The PDK used here is IHP SG13G2 with a modified .lib file: the timing, capacitance and power values were changed, while the .lef, .gds and wire RC files are unchanged. All results below are for the modified .lib, and differ from what the original PDK gives.

**src/rtl/cpu_pkg.sv**
```systemverilog
// Shared pipeline definitions: register index width, forwarding-select
// encodings and the hazard controller state type.
package cpu_pkg;

    localparam int REG_IDX_W = 5;

    localparam logic [1:0] FWD_RF  = 2'b00;
    localparam logic [1:0] FWD_MEM = 2'b01;
    localparam logic [1:0] FWD_WB  = 2'b10;

    typedef enum logic [0:0] {
        RUN     = 1'b0,
        MD_WAIT = 1'b1
    } hz_state_e;

endpackage

```
**src/rtl/hazard_ctrl_unit_if.sv**
```systemverilog
// Bundle of pipeline-side signals seen by the hazard controller.
// slave: the controller; master: whoever drives the pipeline fields.
interface hazard_ctrl_unit_if
    import cpu_pkg::*;
#(
    parameter int CNT_W = 32
);
    logic [REG_IDX_W-1:0] ID_rs;
    logic [REG_IDX_W-1:0] ID_rt;
    logic                 ID_UsesRs;
    logic                 ID_UsesRt;
    logic                 ID_Jump;
    logic [REG_IDX_W-1:0] EX_rs;
    logic [REG_IDX_W-1:0] EX_rt;
    logic [REG_IDX_W-1:0] EX_dst;
    logic                 EX_MemRead;
    logic                 EX_RegWrite;
    logic                 EX_BranchTaken;
    logic                 EX_MulDivStart;
    logic                 MEM_RegWrite;
    logic [REG_IDX_W-1:0] MEM_dst;
    logic                 WB_RegWrite;
    logic [REG_IDX_W-1:0] WB_dst;

    logic                 pc_stall;
    logic                 if_id_stall;
    logic                 if_id_flush;
    logic                 id_ex_stall;
    logic                 id_ex_flush;
    logic                 ex_mem_flush;
    logic [1:0]           fwd_a;
    logic [1:0]           fwd_b;
    logic                 md_busy;
    logic [CNT_W-1:0]     stall_cnt;
    logic [CNT_W-1:0]     flush_cnt;

    modport slave (
        input  ID_rs, ID_rt, ID_UsesRs, ID_UsesRt, ID_Jump,
        input  EX_rs, EX_rt, EX_dst, EX_MemRead, EX_RegWrite,
        input  EX_BranchTaken, EX_MulDivStart,
        input  MEM_RegWrite, MEM_dst, WB_RegWrite, WB_dst,
        output pc_stall, if_id_stall, if_id_flush, id_ex_stall, id_ex_flush,
        output ex_mem_flush, fwd_a, fwd_b, md_busy, stall_cnt, flush_cnt
    );

    modport master (
        output ID_rs, ID_rt, ID_UsesRs, ID_UsesRt, ID_Jump,
        output EX_rs, EX_rt, EX_dst, EX_MemRead, EX_RegWrite,
        output EX_BranchTaken, EX_MulDivStart,
        output MEM_RegWrite, MEM_dst, WB_RegWrite, WB_dst,
        input  pc_stall, if_id_stall, if_id_flush, id_ex_stall, id_ex_flush,
        input  ex_mem_flush, fwd_a, fwd_b, md_busy, stall_cnt, flush_cnt
    );

endinterface

```
**src/rtl/hazard_ctrl_unit_fwd_sel.sv**
```systemverilog
// Forwarding select for one EX source operand. The younger MEM result
// wins over WB; register 0 is never forwarded.
module fwd_sel
    import cpu_pkg::*;
(
    input  logic [REG_IDX_W-1:0] src_i,
    input  logic                 mem_we_i,
    input  logic [REG_IDX_W-1:0] mem_dst_i,
    input  logic                 wb_we_i,
    input  logic [REG_IDX_W-1:0] wb_dst_i,
    output logic [1:0]           sel_o
);

    // Pick the newest in-flight producer of src_i.
    always_comb begin
        sel_o = FWD_RF;
        if (mem_we_i && (mem_dst_i != '0) && (mem_dst_i == src_i)) begin
            sel_o = FWD_MEM;
        end else if (wb_we_i && (wb_dst_i != '0) && (wb_dst_i == src_i)) begin
            sel_o = FWD_WB;
        end
    end

endmodule

```
**src/rtl/hazard_ctrl_unit.sv**
```systemverilog
// Hazard controller sitting after the ID/EX register: stalls and flushes
// the front of the pipeline, holds mul/div in EX for MD_LATENCY cycles,
// selects EX operand forwarding and counts stall cycles / branch flushes.
module hazard_ctrl_unit
    import cpu_pkg::*;
#(
    parameter int MD_LATENCY = 32,  // must be >= 2
    parameter int CNT_W      = 32
)(
    input  logic             clk,
    input  logic             rst,
    hazard_ctrl_unit_if.slave hz
);

    localparam int MD_CNT_W = $clog2(MD_LATENCY + 1);

    hz_state_e           state_q, state_d;
    logic [MD_CNT_W-1:0] md_cnt_q, md_cnt_d;
    logic [CNT_W-1:0]    stall_cnt_q, stall_cnt_d;
    logic [CNT_W-1:0]    flush_cnt_q, flush_cnt_d;

    logic       load_use;
    logic       branch_flush;
    logic       pc_stall, if_id_stall, if_id_flush;
    logic       id_ex_stall, id_ex_flush, ex_mem_flush, md_busy;
    logic [1:0] fwd_a_raw, fwd_b_raw;

    // A load in EX whose destination is read by the instruction in ID.
    assign load_use = hz.EX_MemRead && hz.EX_RegWrite && (hz.EX_dst != '0) &&
                      ((hz.ID_UsesRs && (hz.ID_rs == hz.EX_dst)) ||
                       (hz.ID_UsesRt && (hz.ID_rt == hz.EX_dst)));

    // Stall/flush decode and next state; reset forces a full bubble.
    always_comb begin
        state_d      = state_q;
        md_cnt_d     = md_cnt_q;
        branch_flush = 1'b0;
        pc_stall     = 1'b0;
        if_id_stall  = 1'b0;
        if_id_flush  = 1'b0;
        id_ex_stall  = 1'b0;
        id_ex_flush  = 1'b0;
        ex_mem_flush = 1'b0;
        md_busy      = 1'b0;
        if (rst) begin
            if_id_flush  = 1'b1;
            id_ex_flush  = 1'b1;
            ex_mem_flush = 1'b1;
        end else begin
            case (state_q)
                RUN: begin
                    if (hz.EX_BranchTaken) begin
                        // Wrong-path instructions in IF/ID and ID/EX die.
                        if_id_flush  = 1'b1;
                        id_ex_flush  = 1'b1;
                        branch_flush = 1'b1;
                    end else if (hz.EX_MulDivStart) begin
                        pc_stall     = 1'b1;
                        if_id_stall  = 1'b1;
                        id_ex_stall  = 1'b1;
                        ex_mem_flush = 1'b1;
                        md_busy      = 1'b1;
                        md_cnt_d     = MD_CNT_W'(MD_LATENCY - 1);
                        state_d      = MD_WAIT;
                    end else if (load_use) begin
                        // Jump in ID is held, not flushed; it retries next cycle.
                        pc_stall     = 1'b1;
                        if_id_stall  = 1'b1;
                        id_ex_flush  = 1'b1;
                    end else if (hz.ID_Jump) begin
                        if_id_flush  = 1'b1;
                    end
                end
                MD_WAIT: begin
                    md_busy  = 1'b1;
                    md_cnt_d = md_cnt_q - MD_CNT_W'(1);
                    if (md_cnt_q > MD_CNT_W'(1)) begin
                        pc_stall     = 1'b1;
                        if_id_stall  = 1'b1;
                        id_ex_stall  = 1'b1;
                        ex_mem_flush = 1'b1;
                    end else begin
                        // Last EX cycle: let the mul/div move on to MEM.
                        state_d = RUN;
                    end
                end
                default: state_d = RUN;
            endcase
        end
        stall_cnt_d = stall_cnt_q + CNT_W'(pc_stall);
        flush_cnt_d = flush_cnt_q + CNT_W'(branch_flush);
    end

    // State, mul/div residency counter and performance counters.
    always_ff @(posedge clk) begin
        if (rst) begin
            state_q     <= RUN;
            md_cnt_q    <= '0;
            stall_cnt_q <= '0;
            flush_cnt_q <= '0;
        end else begin
            state_q     <= state_d;
            md_cnt_q    <= md_cnt_d;
            stall_cnt_q <= stall_cnt_d;
            flush_cnt_q <= flush_cnt_d;
        end
    end

    fwd_sel u_fwd_a (
        .src_i     (hz.EX_rs),
        .mem_we_i  (hz.MEM_RegWrite),
        .mem_dst_i (hz.MEM_dst),
        .wb_we_i   (hz.WB_RegWrite),
        .wb_dst_i  (hz.WB_dst),
        .sel_o     (fwd_a_raw)
    );

    fwd_sel u_fwd_b (
        .src_i     (hz.EX_rt),
        .mem_we_i  (hz.MEM_RegWrite),
        .mem_dst_i (hz.MEM_dst),
        .wb_we_i   (hz.WB_RegWrite),
        .wb_dst_i  (hz.WB_dst),
        .sel_o     (fwd_b_raw)
    );

    assign hz.pc_stall     = pc_stall;
    assign hz.if_id_stall  = if_id_stall;
    assign hz.if_id_flush  = if_id_flush;
    assign hz.id_ex_stall  = id_ex_stall;
    assign hz.id_ex_flush  = id_ex_flush;
    assign hz.ex_mem_flush = ex_mem_flush;
    assign hz.md_busy      = md_busy;
    assign hz.fwd_a        = rst ? FWD_RF : fwd_a_raw;
    assign hz.fwd_b        = rst ? FWD_RF : fwd_b_raw;
    assign hz.stall_cnt    = stall_cnt_q;
    assign hz.flush_cnt    = flush_cnt_q;

endmodule

```
**src/flat_wrapper.sv**
```systemverilog
// flat-port wrapper written by rule: the top's interface ports become plain ports
module hazard_ctrl_unit_flat import cpu_pkg::*;
#(
    parameter int MD_LATENCY = 32,                 
    parameter int CNT_W      = 32
)
  (clk, rst, hz_ID_rs, hz_ID_rt, hz_ID_UsesRs, hz_ID_UsesRt, hz_ID_Jump, hz_EX_rs, hz_EX_rt, hz_EX_dst, hz_EX_MemRead, hz_EX_RegWrite, hz_EX_BranchTaken, hz_EX_MulDivStart, hz_MEM_RegWrite, hz_MEM_dst, hz_WB_RegWrite, hz_WB_dst, hz_pc_stall, hz_if_id_stall, hz_if_id_flush, hz_id_ex_stall, hz_id_ex_flush, hz_ex_mem_flush, hz_fwd_a, hz_fwd_b, hz_md_busy, hz_stall_cnt, hz_flush_cnt);
  hazard_ctrl_unit_if #(.CNT_W(CNT_W)) hz_i ();
  input  logic clk;
  input  logic rst;
  input wire logic [$bits(hz_i.ID_rs)-1:0] hz_ID_rs;
  input wire logic [$bits(hz_i.ID_rt)-1:0] hz_ID_rt;
  input wire logic [$bits(hz_i.ID_UsesRs)-1:0] hz_ID_UsesRs;
  input wire logic [$bits(hz_i.ID_UsesRt)-1:0] hz_ID_UsesRt;
  input wire logic [$bits(hz_i.ID_Jump)-1:0] hz_ID_Jump;
  input wire logic [$bits(hz_i.EX_rs)-1:0] hz_EX_rs;
  input wire logic [$bits(hz_i.EX_rt)-1:0] hz_EX_rt;
  input wire logic [$bits(hz_i.EX_dst)-1:0] hz_EX_dst;
  input wire logic [$bits(hz_i.EX_MemRead)-1:0] hz_EX_MemRead;
  input wire logic [$bits(hz_i.EX_RegWrite)-1:0] hz_EX_RegWrite;
  input wire logic [$bits(hz_i.EX_BranchTaken)-1:0] hz_EX_BranchTaken;
  input wire logic [$bits(hz_i.EX_MulDivStart)-1:0] hz_EX_MulDivStart;
  input wire logic [$bits(hz_i.MEM_RegWrite)-1:0] hz_MEM_RegWrite;
  input wire logic [$bits(hz_i.MEM_dst)-1:0] hz_MEM_dst;
  input wire logic [$bits(hz_i.WB_RegWrite)-1:0] hz_WB_RegWrite;
  input wire logic [$bits(hz_i.WB_dst)-1:0] hz_WB_dst;
  output wire logic [$bits(hz_i.pc_stall)-1:0] hz_pc_stall;
  output wire logic [$bits(hz_i.if_id_stall)-1:0] hz_if_id_stall;
  output wire logic [$bits(hz_i.if_id_flush)-1:0] hz_if_id_flush;
  output wire logic [$bits(hz_i.id_ex_stall)-1:0] hz_id_ex_stall;
  output wire logic [$bits(hz_i.id_ex_flush)-1:0] hz_id_ex_flush;
  output wire logic [$bits(hz_i.ex_mem_flush)-1:0] hz_ex_mem_flush;
  output wire logic [$bits(hz_i.fwd_a)-1:0] hz_fwd_a;
  output wire logic [$bits(hz_i.fwd_b)-1:0] hz_fwd_b;
  output wire logic [$bits(hz_i.md_busy)-1:0] hz_md_busy;
  output wire logic [$bits(hz_i.stall_cnt)-1:0] hz_stall_cnt;
  output wire logic [$bits(hz_i.flush_cnt)-1:0] hz_flush_cnt;
  assign hz_i.ID_rs = hz_ID_rs;
  assign hz_i.ID_rt = hz_ID_rt;
  assign hz_i.ID_UsesRs = hz_ID_UsesRs;
  assign hz_i.ID_UsesRt = hz_ID_UsesRt;
  assign hz_i.ID_Jump = hz_ID_Jump;
  assign hz_i.EX_rs = hz_EX_rs;
  assign hz_i.EX_rt = hz_EX_rt;
  assign hz_i.EX_dst = hz_EX_dst;
  assign hz_i.EX_MemRead = hz_EX_MemRead;
  assign hz_i.EX_RegWrite = hz_EX_RegWrite;
  assign hz_i.EX_BranchTaken = hz_EX_BranchTaken;
  assign hz_i.EX_MulDivStart = hz_EX_MulDivStart;
  assign hz_i.MEM_RegWrite = hz_MEM_RegWrite;
  assign hz_i.MEM_dst = hz_MEM_dst;
  assign hz_i.WB_RegWrite = hz_WB_RegWrite;
  assign hz_i.WB_dst = hz_WB_dst;
  assign hz_pc_stall = hz_i.pc_stall;
  assign hz_if_id_stall = hz_i.if_id_stall;
  assign hz_if_id_flush = hz_i.if_id_flush;
  assign hz_id_ex_stall = hz_i.id_ex_stall;
  assign hz_id_ex_flush = hz_i.id_ex_flush;
  assign hz_ex_mem_flush = hz_i.ex_mem_flush;
  assign hz_fwd_a = hz_i.fwd_a;
  assign hz_fwd_b = hz_i.fwd_b;
  assign hz_md_busy = hz_i.md_busy;
  assign hz_stall_cnt = hz_i.stall_cnt;
  assign hz_flush_cnt = hz_i.flush_cnt;
  hazard_ctrl_unit #(.MD_LATENCY(MD_LATENCY), .CNT_W(CNT_W)) u_core (.clk(clk), .rst(rst), .hz(hz_i));
endmodule
```
**config.mk**
```make
export PLATFORM = ihp-sg13g2
export DESIGN_NAME = hazard_ctrl_unit_flat
export DESIGN_NICKNAME = d
export VERILOG_FILES = /design/src/rtl/cpu_pkg.sv /design/src/rtl/hazard_ctrl_unit_if.sv /design/src/rtl/hazard_ctrl_unit_fwd_sel.sv /design/src/rtl/hazard_ctrl_unit.sv /design/src/flat_wrapper.sv
export SDC_FILE = /design/constraint.sdc
export NUM_CORES = 1
export LEC_CHECK = 0
export ABC_CLOCK_PERIOD_IN_PS = 1760
export BUFFER_PORTS_ARGS = -buffer_cell sg13g2_buf_2
export CAP_MARGIN = 20
export CORE_ASPECT_RATIO = 1.4
export CORE_MARGIN = 20
export CORE_UTILIZATION = 50
export CTS_BUF_LIST = sg13g2_buf_8
export DETAILED_ROUTE_END_ITERATION = 8
export LIB_FILES = /design/modified/sg13g2_stdcell_typ_1p20V_25C.lib
export PLACE_DENSITY = 0.79
export SETUP_SLACK_MARGIN = 0.4
export SLEW_MARGIN = 20
export SYNTH_ARGS = -nofsm -noshare
export SYNTH_HDL_FRONTEND = slang
export SYNTH_SLANG_ARGS = --single-unit
```
**constraint.sdc**
```tcl
create_clock -name clk -period 1.76 [get_ports clk]
set_clock_uncertainty 0.05 [all_clocks]
set_input_delay 0.352 -clock clk [delete_from_list [all_inputs] [get_ports clk]]
set_output_delay 0.352 -clock clk [all_outputs]
set_load 0.005 [all_outputs]
```
**ihp-sg13g2_excerpts/config.mk**
```make
# Excerpt of ihp-sg13g2/config.mk
# The design's config.mk overrides what is set with ?=.
export DONT_USE_CELLS += \
sg13g2_lgcp_1 \
sg13g2_sighold \
sg13g2_slgcp_1 \
sg13g2_dfrbp_2
export CORE_MARGIN ?= 17.5
export PLACE_DENSITY ?= 0.65
export MIN_ROUTING_LAYER    ?= Metal2
export MAX_ROUTING_LAYER    ?= Metal5
```
**ihp-sg13g2_excerpts/tech.lef**
```lef
# Excerpt of ihp-sg13g2/lef/sg13g2_tech.lef
LAYER Metal2
  TYPE ROUTING ;
  DIRECTION VERTICAL ;
  PITCH 0.48 ;
  WIDTH 0.20 ;
END Metal2
LAYER Metal3
  TYPE ROUTING ;
  DIRECTION HORIZONTAL ;
  PITCH 0.42 ;
  WIDTH 0.20 ;
END Metal3
LAYER Metal4
  TYPE ROUTING ;
  DIRECTION VERTICAL ;
  PITCH 0.48 ;
  WIDTH 0.20 ;
END Metal4
LAYER Metal5
  TYPE ROUTING ;
  DIRECTION HORIZONTAL ;
  PITCH 0.42 ;
  WIDTH 0.20 ;
END Metal5
# Excerpt of ihp-sg13g2/lef/sg13g2_stdcell.lef
SITE CoreSite
  CLASS CORE ;
  SIZE 0.48 BY 3.78 ;
END CoreSite
```
**ihp-sg13g2_excerpts/setRC.tcl**
```tcl
# Excerpt of ihp-sg13g2/setRC.tcl
# Resistance in kohm and capacitance in pF, per um of wire. Final timing uses extracted values instead.
set_layer_rc -layer Metal2 -resistance 2.53519E-03 -capacitance 1.69121E-04
set_layer_rc -layer Metal3 -resistance 1.54329E-03 -capacitance 1.82832E-04
set_layer_rc -layer Metal4 -resistance 6.31424E-04 -capacitance 1.66454E-04
set_layer_rc -layer Metal5 -resistance 6.84051E-04 -capacitance 8.57431E-05
set_wire_rc -signal -resistance 2.07259E-03 -capacitance 1.73072E-04
set_wire_rc -clock -resistance 2.48603E-03 -capacitance 1.44812E-04
```
**ihp-sg13g2_excerpts/modified/cells.lib**
```liberty
/* Modified .lib (not the original IHP SG13G2 values) */
/* An excerpt, not the whole library; the values are the modified ones that the flow read. Cells:
   for some kinds of gate, the type with the most instances after synthesis of run 1. It also covers
   part of the worst setup path after synthesis of run 1. Some of that path's arcs have their delay
   table, with only the index points near the path's slews and loads. Of an arc's conditions, only
   those that set its delay on the path are kept. Further tables are examples, with their first few
   index points only. Other cells, attributes and tables are omitted. */
/* /design/modified/sg13g2_stdcell_typ_1p20V_25C.lib (modified) */
library (sg13g2_stdcell_typ_1p20V_25C) {
  delay_model : table_lookup;
  capacitive_load_unit (1,pf);
  leakage_power_unit : "1pW";
  time_unit : "1ns";
  voltage_unit : "1V";
  nom_voltage : 1.2;
  power_lut_template (POWER_7x7ds1) {
    variable_1 : input_transition_time;
    variable_2 : total_output_net_capacitance;
  }
  lu_table_template (TIMING_DELAY_7x7ds1) {
    variable_1 : input_net_transition;
    variable_2 : total_output_net_capacitance;
  }
  power_lut_template (passive_POWER_7x1ds1) {
    variable_1 : input_transition_time;
  }
  cell (sg13g2_a21oi_1) {
    area : 9.072;
    cell_leakage_power : 146.531;
    pin (Y) {
      direction : "output";
      function : "!((A1*A2)+B1)";
      timing () {
        related_pin : "A1";
        timing_sense : negative_unate;
        timing_type : combinational;
        cell_rise (TIMING_DELAY_7x7ds1) {
          index_1 ("0.0186, 0.0966, 0.174");
          index_2 ("0.001, 0.0234");
          values ( \
            "0.0750563, 0.285925", \
            "0.116236, 0.337859", \
            "0.138779, 0.381523" \
          );
        }
      }
    }
    pin (A1) {
      direction : "input";
      capacitance : 0.00316462;
    }
    pin (A2) {
      direction : "input";
      capacitance : 0.00320196;
    }
    pin (B1) {
      direction : "input";
      capacitance : 0.0030222;
    }
  }
  cell (sg13g2_and2_1) {
    area : 9.072;
    cell_leakage_power : 200.911;
    pin (X) {
      direction : "output";
      function : "(A*B)";
    }
    pin (A) {
      direction : "input";
      capacitance : 0.00312735;
    }
    pin (B) {
      direction : "input";
      capacitance : 0.00311943;
    }
  }
  cell (sg13g2_and4_2) {
    area : 16.3296;
    pin (X) {
      direction : "output";
      function : "(A*B*C*D)";
      timing () {
        related_pin : "D";
        timing_sense : positive_unate;
        timing_type : combinational;
        cell_rise (TIMING_DELAY_7x7ds1) {
          index_1 ("0.0186, 0.0966, 0.174");
          index_2 ("0.001, 0.0468");
          values ( \
            "0.17471, 0.277619", \
            "0.204464, 0.307761", \
            "0.227044, 0.331173" \
          );
        }
      }
    }
    pin (A) {
      direction : "input";
      capacitance : 0.00291961;
    }
    pin (B) {
      direction : "input";
      capacitance : 0.00306587;
    }
    pin (C) {
      direction : "input";
      capacitance : 0.00306318;
    }
    pin (D) {
      direction : "input";
      capacitance : 0.00307143;
    }
  }
  cell (sg13g2_buf_1) {
    area : 7.2576;
    cell_leakage_power : 296.753;
    pin (X) {
      direction : "output";
      function : "A";
    }
    pin (A) {
      direction : "input";
      capacitance : 0.00312348;
    }
  }
  cell (sg13g2_buf_8) {
    area : 23.5872;
    pin (X) {
      direction : "output";
      function : "A";
      timing () {
        related_pin : "A";
        timing_sense : positive_unate;
        timing_type : combinational;
        cell_rise (TIMING_DELAY_7x7ds1) {
          index_1 ("0.0186, 0.0966");
          index_2 ("0.001, 0.1872");
          values ( \
            "0.0687206, 0.158315", \
            "0.115225, 0.206265" \
          );
        }
      }
    }
    pin (A) {
      direction : "input";
      capacitance : 0.0118208;
    }
  }
  cell (sg13g2_dfrbpq_1) {
    area : 48.9888;
    cell_leakage_power : 862.772;
    pin (Q) {
      direction : "output";
      function : "IQ";
      timing () {
        related_pin : "CLK";
        timing_sense : non_unate;
        timing_type : rising_edge;
        cell_rise (TIMING_DELAY_7x7ds1) {
          index_1 ("0.0186, 0.0966, 0.174");
          index_2 ("0.001, 0.0234");
          values ( \
            "0.228216, 0.323472", \
            "0.283069, 0.379165", \
            "0.320546, 0.416465" \
          );
        }
      }
    }
    pin (CLK) {
      direction : "input";
      capacitance : 0.00315744;
      internal_power () {
        rise_power (passive_POWER_7x1ds1) {
          index_1 ("0.0186, 0.0966");
          values ( \
            "0.00695948, 0.00671611" \
          );
        }
      }
    }
    pin (D) {
      direction : "input";
      capacitance : 0.00161837;
    }
    pin (RESET_B) {
      direction : "input";
      capacitance : 0.00579879;
    }
    ff (IQ,IQN) {
      clear : "RESET_B'";
      clocked_on : "CLK";
      next_state : "D";
    }
  }
  cell (sg13g2_inv_1) {
    area : 5.4432;
    cell_leakage_power : 90.7246;
    pin (Y) {
      direction : "output";
      function : "!(A)";
      timing () {
        related_pin : "A";
        timing_sense : negative_unate;
        timing_type : combinational;
        cell_rise (TIMING_DELAY_7x7ds1) {
          index_1 ("0.0186, 0.0966, 0.174");
          index_2 ("0.001, 0.0234, 0.039");
          values ( \
            "0.0187139, 0.0772562, 0.116605", \
            "0.0362484, 0.115915, 0.156831", \
            "0.045008, 0.146537, 0.192226" \
          );
        }
      }
    }
    pin (A) {
      direction : "input";
      capacitance : 0.00369901;
    }
  }
  cell (sg13g2_mux2_1) {
    area : 18.144;
    cell_leakage_power : 539.482;
    pin (X) {
      direction : "output";
      function : "(!S*A0)+(S*A1)";
      timing () {
        related_pin : "S";
        timing_sense : negative_unate;
        timing_type : combinational;
        when : "(A0 * !A1)";
        cell_rise (TIMING_DELAY_7x7ds1) {
          index_1 ("0.0966, 0.174");
          index_2 ("0.001, 0.0234");
          values ( \
            "0.230738, 0.338224", \
            "0.262838, 0.370284" \
          );
        }
      }
    }
    pin (A0) {
      direction : "input";
      capacitance : 0.00291958;
    }
    pin (A1) {
      direction : "input";
      capacitance : 0.00302884;
    }
    pin (S) {
      direction : "input";
      capacitance : 0.00530283;
    }
  }
  cell (sg13g2_nand3_1) {
    area : 9.072;
    cell_leakage_power : 171.754;
    pin (Y) {
      direction : "output";
      function : "!(A*B*C)";
      timing () {
        related_pin : "C";
        timing_sense : negative_unate;
        timing_type : combinational;
        cell_fall (TIMING_DELAY_7x7ds1) {
          index_1 ("0.0186, 0.0966");
          index_2 ("0.001, 0.0234");
          values ( \
            "0.0531505, 0.179037", \
            "0.0770904, 0.2081" \
          );
        }
      }
    }
    pin (A) {
      direction : "input";
      capacitance : 0.00293737;
    }
    pin (B) {
      direction : "input";
      capacitance : 0.00306968;
    }
    pin (C) {
      direction : "input";
      capacitance : 0.00303875;
    }
  }
  cell (sg13g2_nor2_1) {
    area : 7.2576;
    cell_leakage_power : 106.971;
    pin (Y) {
      direction : "output";
      function : "!(A+B)";
      timing () {
        related_pin : "A";
        timing_sense : negative_unate;
        timing_type : combinational;
        cell_rise (TIMING_DELAY_7x7ds1) {
          index_1 ("0.0186, 0.0966, 0.174");
          index_2 ("0.001, 0.0234, 0.039");
          values ( \
            "0.0574686, 0.236896, 0.359894", \
            "0.0898865, 0.279535, 0.402946", \
            "0.107501, 0.316739, 0.441724" \
          );
        }
      }
      internal_power () {
        related_pin : "B";
        rise_power (POWER_7x7ds1) {
          index_1 ("0.0186, 0.0966, 0.174");
          index_2 ("0.001, 0.0234");
          values ( \
            "0.00169615, 0.0020134", \
            "0.00163281, 0.00182107", \
            "0.00174982, 0.00180427" \
          );
        }
      }
    }
    pin (A) {
      direction : "input";
      capacitance : 0.00334475;
    }
    pin (B) {
      direction : "input";
      capacitance : 0.00321097;
    }
  }
  cell (sg13g2_o21ai_1) {
    area : 9.072;
    cell_leakage_power : 169.698;
    pin (Y) {
      direction : "output";
      function : "!((A1+A2)*B1)";
      timing () {
        related_pin : "A2";
        timing_sense : negative_unate;
        timing_type : combinational;
        cell_rise (TIMING_DELAY_7x7ds1) {
          index_1 ("0.0186, 0.0966, 0.174");
          index_2 ("0.001, 0.0234");
          values ( \
            "0.0807076, 0.298582", \
            "0.121298, 0.347749", \
            "0.149788, 0.395777" \
          );
        }
      }
    }
    pin (A1) {
      direction : "input";
      capacitance : 0.00316926;
    }
    pin (A2) {
      direction : "input";
      capacitance : 0.00314016;
    }
    pin (B1) {
      direction : "input";
      capacitance : 0.00301705;
    }
  }
  cell (sg13g2_or4_1) {
    area : 14.5152;
    cell_leakage_power : 235.807;
    pin (X) {
      direction : "output";
      function : "(A+B+C+D)";
      timing () {
        related_pin : "A";
        timing_sense : positive_unate;
        timing_type : combinational;
        cell_rise (TIMING_DELAY_7x7ds1) {
          index_1 ("0.0186, 0.0966, 0.174");
          index_2 ("0.001, 0.0234");
          values ( \
            "0.0641725, 0.130331", \
            "0.105098, 0.171112", \
            "0.133379, 0.200566" \
          );
        }
      }
    }
    pin (A) {
      direction : "input";
      capacitance : 0.00287251;
    }
    pin (B) {
      direction : "input";
      capacitance : 0.00277184;
    }
    pin (C) {
      direction : "input";
      capacitance : 0.00273547;
    }
    pin (D) {
      direction : "input";
      capacitance : 0.00264434;
    }
  }
  cell (sg13g2_tiehi) {
    area : 7.2576;
    cell_leakage_power : 97.551;
    pin (L_HI) {
      direction : "output";
      function : "1";
    }
  }
  cell (sg13g2_xnor2_1) {
    area : 14.5152;
    cell_leakage_power : 492.761;
    pin (Y) {
      direction : "output";
      function : "!(A^B)";
      timing () {
        related_pin : "A";
        timing_sense : non_unate;
        timing_type : combinational;
        cell_rise (TIMING_DELAY_7x7ds1) {
          index_1 ("0.0186, 0.0966");
          index_2 ("0.001, 0.0234, 0.039");
          values ( \
            "0.0636434, 0.218106, 0.323326", \
            "0.0958672, 0.255742, 0.361388" \
          );
        }
      }
      internal_power () {
        related_pin : "B";
        rise_power (POWER_7x7ds1) {
          index_1 ("0.0186, 0.0966, 0.174");
          index_2 ("0.001, 0.0234, 0.039");
          values ( \
            "0.00715919, 0.00712944, 0.00696702", \
            "0.00685572, 0.00699761, 0.00696313", \
            "0.00686075, 0.00701015, 0.00696066" \
          );
        }
      }
    }
    pin (A) {
      direction : "input";
      capacitance : 0.00545314;
    }
    pin (B) {
      direction : "input";
      capacitance : 0.00493566;
    }
  }
}
```
The following results are with the modified .lib, not the original.
**Word-level counts from Yosys, hierarchy flattened**

Cells that the tools add are included.
Widths: inputs -> output; s select.

- Register bits: 71
- Input bits: 46
- Output and inout bits: 75
- Word-level logic and storage cells: 68

- Add/sub/neg operators: 3
- Magnitude comparators: 1
- Eq/ne operators: 8
- Muxes and demuxes: 35
- Bitwise gates (word level): 1
- Reductions and logical operators: 16

Operators by type and width:

| cell | number |
|---|---|
| $add 32x1->32 | 2 |
| $eq 5x5->1 | 6 |
| $mux 1 | 23 |
| $reduce_bool 5->1 | 3 |
| $mux 2 | 6 |
| $mux 6 | 2 |
| $pmux 6 s2 | 1 |
| $logic_and 1x1->1 | 11 |
| $gt 6x1->1 const B | 1 |
| $pmux 1 s2 | 3 |
| $sub 6x1->6 const B | 1 |
| $ne 2x2->1 const B | 2 |
| $reduce_and 2->1 | 1 |
| $logic_or 1x1->1 | 1 |
| $not 1->1 | 1 |

**Depth between registers and ports, before layout**

Gate-level depths: netlist of run 1.

- Depth in word-level cells: 10
- Mapped depth: 9
- Depth with buffers taken out: 6

**By module**

Synthesis of run 1 repeated with hierarchy kept, for this count alone.

- Cell total of the unflattened synthesis: 493
- Area total of the unflattened synthesis: 7803.7 um^2

Modules (own cells, without submodules):

| module | times used | cells an instance | area an instance (um^2) | sequential area each (um^2) |
|---|---|---|---|---|
| hazard_ctrl_unit | 1 | 453 | 7284.8 | 3478.2 |
| fwd_sel | 2 | 20 | 259.5 | 0.0 |

**Worst setup path after synthesis of run 1**

No wires, ideal clock.

- Kind: reg-to-reg
- Start point: reg u_core.stall_cnt_q[1] (netlist: u_core.hz.stall_cnt[1])
- End point: reg u_core.stall_cnt_q[20] (netlist: u_core.hz.stall_cnt[20])
- Library setup time: 180 ps
- Data arrival time: 1709 ps
- Data required time: 1530 ps
- Slack: -179 ps
- Cell stages (with the launch flop): 10
- Buffers on the path: 3
- Period minus slack after synthesis: 1939 ps
- Cells stage by stage: dfrbpq_1 -> and4_2 -> and4_2 -> buf_8 -> nand3_1 -> o21ai_1 -> buf_4 -> buf_8 -> nand4_1 -> mux2_1

- Cells in the longest elaborated chain, start to end: 1

Ends and longest elaborated chain:

| item | RTL line | text |
|---|---|---|
| start: declaration | hazard_ctrl_unit.sv:19 | `logic [CNT_W-1:0] stall_cnt_q, stall_cnt_d;` |
| start signal: assignment | hazard_ctrl_unit.sv:104 | `stall_cnt_q <= stall_cnt_d;` |
| $add 32x1->32 | hazard_ctrl_unit.sv:90 | `stall_cnt_d = stall_cnt_q + CNT_W'(pc_stall);` |

Every way passes these cells.
A chain may end at the register's enable or synchronous reset.

**Worst setup path after layout of run 1**

- Start point: in hz_ID_rs[3]
- End point: out hz_if_id_stall

- Cells in the longest elaborated chain, start to end: 9

Ends and longest elaborated chain:

| item | RTL line | text |
|---|---|---|
| start: declaration | flat_wrapper.sv:11 | `input wire logic [$bits(hz_i.ID_rs)-1:0] hz_ID_rs;` |
| $eq 5x5->1 | hazard_ctrl_unit.sv:30 | `((hz.ID_UsesRs && (hz.ID_rs == hz.EX_dst)) \|\|` |
| $logic_and 1x1->1 | hazard_ctrl_unit.sv:30 |  |
| $logic_or 1x1->1 | hazard_ctrl_unit.sv:30 |  |
| $logic_and 1x1->1 | hazard_ctrl_unit.sv:29 | `assign load_use = hz.EX_MemRead && hz.EX_RegWrite && (hz.EX_dst != '0) &&` |
| $mux 1 | hazard_ctrl_unit.sv:65 | `end else if (load_use) begin` |
| $mux 1 | hazard_ctrl_unit.sv:57 | `end else if (hz.EX_MulDivStart) begin` |
| $mux 1 | hazard_ctrl_unit.sv:52 | `if (hz.EX_BranchTaken) begin` |
| $pmux 1 s2 | hazard_ctrl_unit.sv:50 | `case (state_q)` |
| $mux 1 | hazard_ctrl_unit.sv:45 | `if (rst) begin` |
| end: declaration | flat_wrapper.sv:28 | `output wire logic [$bits(hz_i.if_id_stall)-1:0] hz_if_id_stall;` |

Every way passes these cells.

**Cells and area after synthesis of run 1, for the excerpt's cell types**

Instances and area:

| cell | number | area of all instances (um^2) |
|---|---|---|
| dfrbpq_1 | 71 | 3478.2 |
| nor2_1 | 57 | 413.7 |
| nand3_1 | 43 | 390.1 |
| inv_1 | 41 | 223.2 |
| xnor2_1 | 35 | 508.0 |
| a21oi_1 | 34 | 308.4 |
| o21ai_1 | 15 | 136.1 |
| and2_1 | 10 | 90.7 |
| buf_1 | 9 | 65.3 |
| buf_8 | 6 | 141.5 |
| mux2_1 | 3 | 54.4 |
| or4_1 | 3 | 43.5 |
| and4_2 | 2 | 32.7 |
| tiehi | 1 | 7.3 |
| other types (19) | 159 | 1854.3 |
| total | 489 | 7747.5 |

**Worst setup path after synthesis of run 1, arc by arc**

No wires, ideal clock.

- Kind: reg-to-reg
- Launch clock arrival: 0.0000 ns

Arc by arc:

| cell | pins | edge in and out | input transition (ns) | load (pF) | arc delay (ns) | arrival at the output (ns) |
|---|---|---|---|---|---|---|
| dfrbpq_1 | CLK -> Q | rise -> rise | 0.0000 | 0.0177 | 0.2861 | 0.2861 |
| and4_2 | B -> X | rise -> rise | 0.1187 | 0.0157 | 0.2353 | 0.5213 |
| and4_2 | D -> X | rise -> rise | 0.0707 | 0.0120 | 0.2194 | 0.7407 |
| buf_8 | A -> X | rise -> rise | 0.0635 | 0.0221 | 0.1058 | 0.8465 |
| nand3_1 | C -> Y | rise -> fall | 0.0327 | 0.0030 | 0.0686 | 0.9151 |
| o21ai_1 | A2 -> Y | fall -> rise | 0.0692 | 0.0053 | 0.1502 | 1.0653 |
| buf_4 | A -> X | rise -> rise | 0.1371 | 0.0270 | 0.1844 | 1.2497 |
| buf_8 | A -> X | rise -> rise | 0.0596 | 0.0333 | 0.1088 | 1.3585 |
| nand4_1 | D -> Y | rise -> fall | 0.0390 | 0.0052 | 0.1150 | 1.4735 |
| mux2_1 | S -> X | fall -> rise | 0.1008 | 0.0016 | 0.2354 | 1.7089 |

- Data arrival time: 1.7089 ns
- Data required time: 1.5296 ns
- Slack: -0.1793 ns

The following results are with the modified .lib, not the original.
==> impl_metrics.py, run 1 <==
metrics = {
    "status": {
        "status": "complete, but fails checks",
        "violations": "fanout limit, setup timing",
    },
    "place": {
        "place_inst": 751,
        "hpwlAfterDp_um": 14230,
        "gp_congestion": 0.5602,
        "port_buffers": 120,
    },
    "setup_path": {
        "worstPathRequired_ps": 1360,
        "slowest_delay_ps": 310,
        "setup.worst_path.class": "input pin to output port",
        "worst_path_max_delay_cell": "a22oi_1",
        "start_kind": "input pin",
        "crit_fanout": 4,
        "crit_arrival_ps": 1730,
        "critPathMostFrequentCell": "buf_8",
        "path_buf_inv": 4,
        "path_cells": "buf_8 -> xor2_1 -> nor4_2 -> a22oi_1 -> o21ai_1 -> buf_2 -> buf_8 -> buf_8",
        "cp-end-kind": "output port",
        "cpLargestDelayFamily": "compound AO/OA/AOI/OAI gates",
    },
    "power_and_ir_drop": {
        "seq_power_share": 0.465,
        "p_switching_mw": 0.7386,
        "p_leak_nw": 602.6,
        "power.total_mw": 3.025,
        "vdd_ir_drop_max_uv": 3771,
        "swShare": 0.2442,
        "p_int_mw": 2.285,
        "p_comb_frac": 0.118,
        "cellPowerDensity_nw_per_um2": 265.6,
        "clkPwrFrac": 0.417,
    },
    "cells_and_area": {
        "post-route-util": 0.7577,
        "num_antenna_cells": 0,
        "areaGrowthSynthToFinish_pct": 47.00,
        "final.fill_count": 637,
        "mostFrequentLayoutCells": "143 x buf_2, 80 x buf_1, 71 x tiehi, 61 x dfrbpq_1, 55 x inv_1",
        "instances_no_fill": 822,
        "nets": 855,
        "final_common_cell": "buf_2",
        "drive_above_1_share": 0.3017,
    },
    "clock_tree": {
        "cts_buffers": 17,
        "htreeDepth": 4,
        "cts.path.max_buffers": 2,
        "cts_tree": "done",
        "cts.reportedPaths.clkPinSlew_ps": 40,
        "hold_buffers": 0,
        "clock-sinks": 71,
        "insertion_delay_ps": 320,
        "cts_root_buf": "buf_8",
    },
    "drt": {
        "wl_um": 18780,
        "avgViaCountPerCell": 5.318,
        "drc": 0,
        "vias": 4371,
        "drt_iter0_drc": 295,
        "drt-pass1-iter-count": 4,
        "avgRoutedWirePerCell_um": 22.85,
        "ant_nets": 0,
    },
    "logic_synthesis": {
        "seq_area_frac_synth": 0.4489,
        "synthDistinctLibCells": 33,
        "synth_top_area_share": 0.4489,
        "yosys-top-cells-area": "dfrbpq_1 45%, xnor2_1 6.6%, nor2_1 5.3%",
        "syn_area_um2": 7747,
        "synthFlopType": "dfrbpq_1",
        "avgSynthCellArea_um2": 15.84,
        "ys_ff_latch": 71,
        "synth_top_area_cell": "dfrbpq_1",
        "ys_warn_count": 1,
        "syn_inst": 489,
    },
    "die": {
        "start_util": 0.5155,
        "die_h_um": 187.3,
        "core_area_um2": 15030,
        "nWellTaps": 0,
        "rows": 38,
        "dieArea_um2": 27190,
        "io_pins": 121,
        "die_width_um": 145.2,
    },
    "grt": {
        "grt_pass1_vias": 4229,
        "grt_usage": 0.09130,
        "grt_overflow": 0,
        "antenna_found_initial": 0,
        "grt_max_degree": 17,
        "grt_pass1_wl_um": 28250,
    },
    "sta": {
        "setup_tns_ps": -11950,
        "drv_fanout": 1,
        "rsz0062_at_grt": "yes",
        "slew_headroom": 0.8714,
        "fmax_ghz": 0.4701,
        "setup_violations": 63,
        "worst_pin_slew_ps": 322.5,
        "period_share": 1.209,
        "finalHoldViolCount": 0,
        "period_needed_ps": 2127,
        "setup_ws_ps": -367.3,
        "drv_slew": 0,
    },
    "job": {
        "cap_violations": 0,
    },
    "min_path": {
        "hp-class": "flop to flop",
    },
}
[synth_stat cells (9+ instances only)]
| library cell | n |
|---|---|
| a21o_1 | 29 |
| a21oi_1 | 34 |
| and2_1 | 10 |
| and4_1 | 9 |
| buf_1 | 9 |
| dfrbpq_1 | 71 |
| inv_1 | 41 |
| nand2_1 | 25 |
| nand3_1 | 43 |
| nor2_1 | 57 |
| nor3_1 | 9 |
| nor4_1 | 18 |
| o21ai_1 | 15 |
| xnor2_1 | 35 |
| xor2_1 | 28 |
[layout make-up]
class                      instances  area, um^2  share of cell area
clock buffer                      17       401.0             0.03521
clock inverter                    15       81.65            0.007169
inverter                          41       225.0             0.01975
multi-input combinational        355        4023              0.3532
sequential                        71        3496              0.3070
tie                               71       515.3             0.04524
timing repair buffer             252        2647              0.2324
[through the flow]
step	area [um^2]	hold slack (ps)	setup slack (ps)
2_1_floorplan	8419	369.8	-151.5
3_3_place_gp	10020	382.6	-496.8
3_5_place_dp	10020	402.5	-574.4
4_1_cts	10990	410.3	-361.5
5_1_grt	11390	432.5	-423.0
6_report	11390	412.6	-367.3
[path summary, 6_finish.rpt]
kind                            from  cells past startpoint                       to  slack, ps
min          u_core.hz.flush_cnt[31]                      2  u_core.hz.flush_cnt[31]        410
max                      hz_ID_rs[3]                      8           hz_if_id_stall       -370
min reg2reg  u_core.hz.flush_cnt[31]                      2  u_core.hz.flush_cnt[31]        410
max reg2reg           u_core.state_q                     11   u_core.hz.flush_cnt[4]       -230
[power by group through the flow]
stage | Clock [mW] | Sequential [mW] | Combinational, mW
after floorplan | 0 | 1.42 | 0.142
after global placement | 0 | 1.42 | 0.251
after detailed placement | 0 | 1.42 | 0.260
after CTS | 1.28 | 1.40 | 0.312
after global routing | 1.35 | 1.40 | 0.385
final | 1.26 | 1.40 | 0.358
[sequential cells by signal (all words and copies together) (netlist names)]
name                 flops
u_core.state_q           1
u_core.hz.flush_cnt     32
u_core.hz.stall_cnt     32
u_core.md_cnt_q          6
[worst min-delay path, delay by kind of cell, from the launching register on]
kind	cells	cell delay, ps
and+or+nand+nor	1	40
DFF	1	270
xor gates and xnor gates	1	100
[routing by layer]
layer	routed length [um]	track usage	vias to the layer above
Metal1	-	-	2312
Metal2	11200	0.2730	1915
Metal3	6618	0.1111	142
Metal4	923	0.001007	2
Metal5	35	0	-
[cell families (layout without fill, tap and decap cells)]
logic type	Yosys count	in the layout	share of synthesized area
AOI/OAI and AO/OA	80	80	0.1082
xor gates and xnor gates	63	63	0.1180
buffers and inverters	62	325	0.06534
DFF	71	71	0.4489
muxes	3	3	0.007026
other	1	71	0.0009368
and+or+nand+nor	209	209	0.2515
[what timing repair did]
action | in CTS | in global routing
resized for setup | 38 | 51
setup buffers | 24 | 15
pin swaps | 47 | 27
endpoints found under the setup margin | 75 | 92
Power figures use the tool's default switching activity.
==> run 2, diff against run 1 <==
- CELL_PAD_IN_SITES_DETAIL_PLACEMENT: unset -> 1
- CELL_PAD_IN_SITES_GLOBAL_PLACEMENT: unset -> 2
- CORE_UTILIZATION: 50 -> 32
- PLACE_DENSITY: 0.79 -> unset
- PLACE_DENSITY_LB_ADDON: unset -> 0.1
The following results are with the modified .lib, not the original.
==> run 2 against run 1 <==
Net effect: the run still ends with fanout limit, setup timing unresolved; final cell count up 0.97%; via count is 3.1% lower; global-route usage decreased by 2.0 points; highest routed layer is now Metal4.
==> impl_metrics.py, run 2 (same netlist as run 1, synthesis figures left out) <==
metrics = {
    "setup_path": {
        "setup.worst_path.class": "input pin to output port",
        "crit_start": "hz_EX_dst[1]",
        "slowest_delay_ps": 270,
        "critPathMostFrequentCell": "buf_8",
        "cp-end-kind": "output port",
        "crit_fanout": 3,
        "worst_path_max_delay_cell": "o21ai_1",
        "r2r_start": "u_core.md_cnt_q[2]",
        "worstPathRequired_ps": 1360,
        "path_cells": "buf_16 -> xor2_1 -> nor4_2 -> a22oi_1 -> o21ai_1 -> buf_4 -> buf_8 -> buf_8",
        "start_kind": "input pin",
        "crit_arrival_ps": 1710,
    },
    "die": {
        "io_pins": 121,
        "nWellTaps": 0,
        "die_width_um": 171.5,
        "rows": 47,
        "dieArea_um2": 38440,
        "core_area_um2": 23280,
        "start_util": 0.3328,
        "die_h_um": 224.1,
    },
    "drt": {
        "dr_wl_metal3_um": 7545,
        "wl_metal4_um": 314,
        "drc": 0,
        "metal2Wirelength_um": 12230,
        "vias": 4236,
        "drt-pass1-iter-count": 4,
        "avgViaCountPerCell": 5.104,
        "avgRoutedWirePerCell_um": 24.21,
        "wl_um": 20090,
        "ant_nets": 0,
        "drt_iter0_drc": 124,
    },
    "clock_tree": {
        "insertion_delay_ps": 330,
        "cts_buffers": 17,
        "htreeDepth": 4,
        "cts_tree": "done",
        "cts.path.max_buffers": 2,
        "cts_root_buf": "buf_8",
        "clock-sinks": 71,
        "cts.reportedPaths.clkPinSlew_ps": 40,
    },
    "min_path": {
        "worstHoldStart": "rst",
        "hp-class": "input pin to flop",
    },
    "cells_and_area": {
        "post-route-cell-area_um2": 11540,
        "drive_above_1_share": 0.3193,
        "instances_no_fill": 830,
        "final_common_cell": "buf_2",
        "nets": 863,
        "mostFrequentLayoutCells": "146 x buf_2, 80 x buf_1, 71 x tiehi, 60 x dfrbpq_1, 55 x inv_1",
        "post-route-util": 0.4958,
        "areaGrowthSynthToFinish_pct": 48.99,
        "num_antenna_cells": 0,
    },
    "status": {
        "violations": "fanout limit, setup timing",
        "status": "complete, but fails checks",
    },
    "place": {
        "hpwlAfterDp_um": 15870,
        "gp_congestion": 0.5524,
        "placed_area_um2": 10010,
        "dp_slack_ps": -663.6,
        "port_buffers": 120,
        "place_inst": 759,
    },
    "power_and_ir_drop": {
        "power.total_mw": 3.056,
        "p_leak_nw": 1285,
        "vdd_ir_drop_max_uv": 4000,
        "p_switching_mw": 0.7719,
        "p_comb_frac": 0.116,
        "seq_power_share": 0.459,
        "clkPwrFrac": 0.424,
        "swShare": 0.2526,
        "p_int_mw": 2.283,
        "cellPowerDensity_nw_per_um2": 264.7,
    },
    "grt": {
        "grt_pass1_vias": 4557,
        "grt_usage": 0.07081,
        "grt_overflow": 0,
        "grt_pass1_wl_um": 31070,
        "grt_max_degree": 17,
        "antenna_found_initial": 0,
    },
    "sta": {
        "period_needed_ps": 2110,
        "setup_tns_ps": -8111,
        "worst_pin_slew_ps": 330.1,
        "period_share": 1.199,
        "setup_ws_ps": -349.6,
        "finalHoldViolCount": 0,
        "drv_fanout": 1,
        "slew_headroom": 0.8684,
        "drv_slew": 0,
        "setup_violations": 41,
        "rsz0062_at_grt": "yes",
        "holdWs_ps": 367.4,
        "fmax_ghz": 0.4740,
    },
    "job": {
        "cap_violations": 0,
    },
}
[run 2: cell type report]
cell class	count	area (um^2)
Tie cell	71	515.3
Inverter	41	225.0
Timing Repair Buffer	260	2758
Fill cell	1677	11740
Clock inverter	15	81.65
Clock buffer	17	401.0
Sequential cell	71	3498
Multi-Input combinational cell	355	4064
[run 2: layer usage]
metal | up-vias | global-route usage | share of wire
Metal1 | 2322 | - | -
Metal2 | 1865 | 0.1954 | 0.61
Metal3 | 49 | 0.09750 | 0.38
Metal4 | 0 | 0 | 0.016
Metal5 | - | 0 | 0
[run 2: final timing paths]
path / end / depth (start not counted) / slack [ps]
min: u_core.state_q / 5 / 370
max: hz_pc_stall / 8 / -350
max reg2reg: u_core.hz.stall_cnt[24] / 10 / -190
min reg2reg: u_core.hz.flush_cnt[31] / 2 / 420
[run 2: worst max-delay path: cells and delay by family]
| kind | cells | cell delay (ps) |
|---|---|---|
| AOI/OAI and AO/OA | 2 | 480 |
| xor gates and xnor gates | 1 | 130 |
| buffers and inverters | 4 | 490 |
| and+or+nand+nor | 1 | 250 |
[run 2: power groups by stage]
| stage | Clock [mW] | Combinational [mW] | Sequential, mW |
|---|---|---|---|
| after floorplan | 0 | 0.142 | 1.42 |
| after global placement | 0 | 0.249 | 1.42 |
| after detailed placement | 0 | 0.257 | 1.42 |
| after CTS | 1.33 | 0.333 | 1.40 |
| after global routing | 1.40 | 0.389 | 1.40 |
| final | 1.30 | 0.355 | 1.40 |
[run 2: what timing repair did]
action | 4_1_cts | 5_1_grt
setup buffers | 23 | 16
hold buffers | 0 | 0
resized for setup | 54 | 65
pin swaps | 36 | 31
setup endpoints to repair | 79 | 104
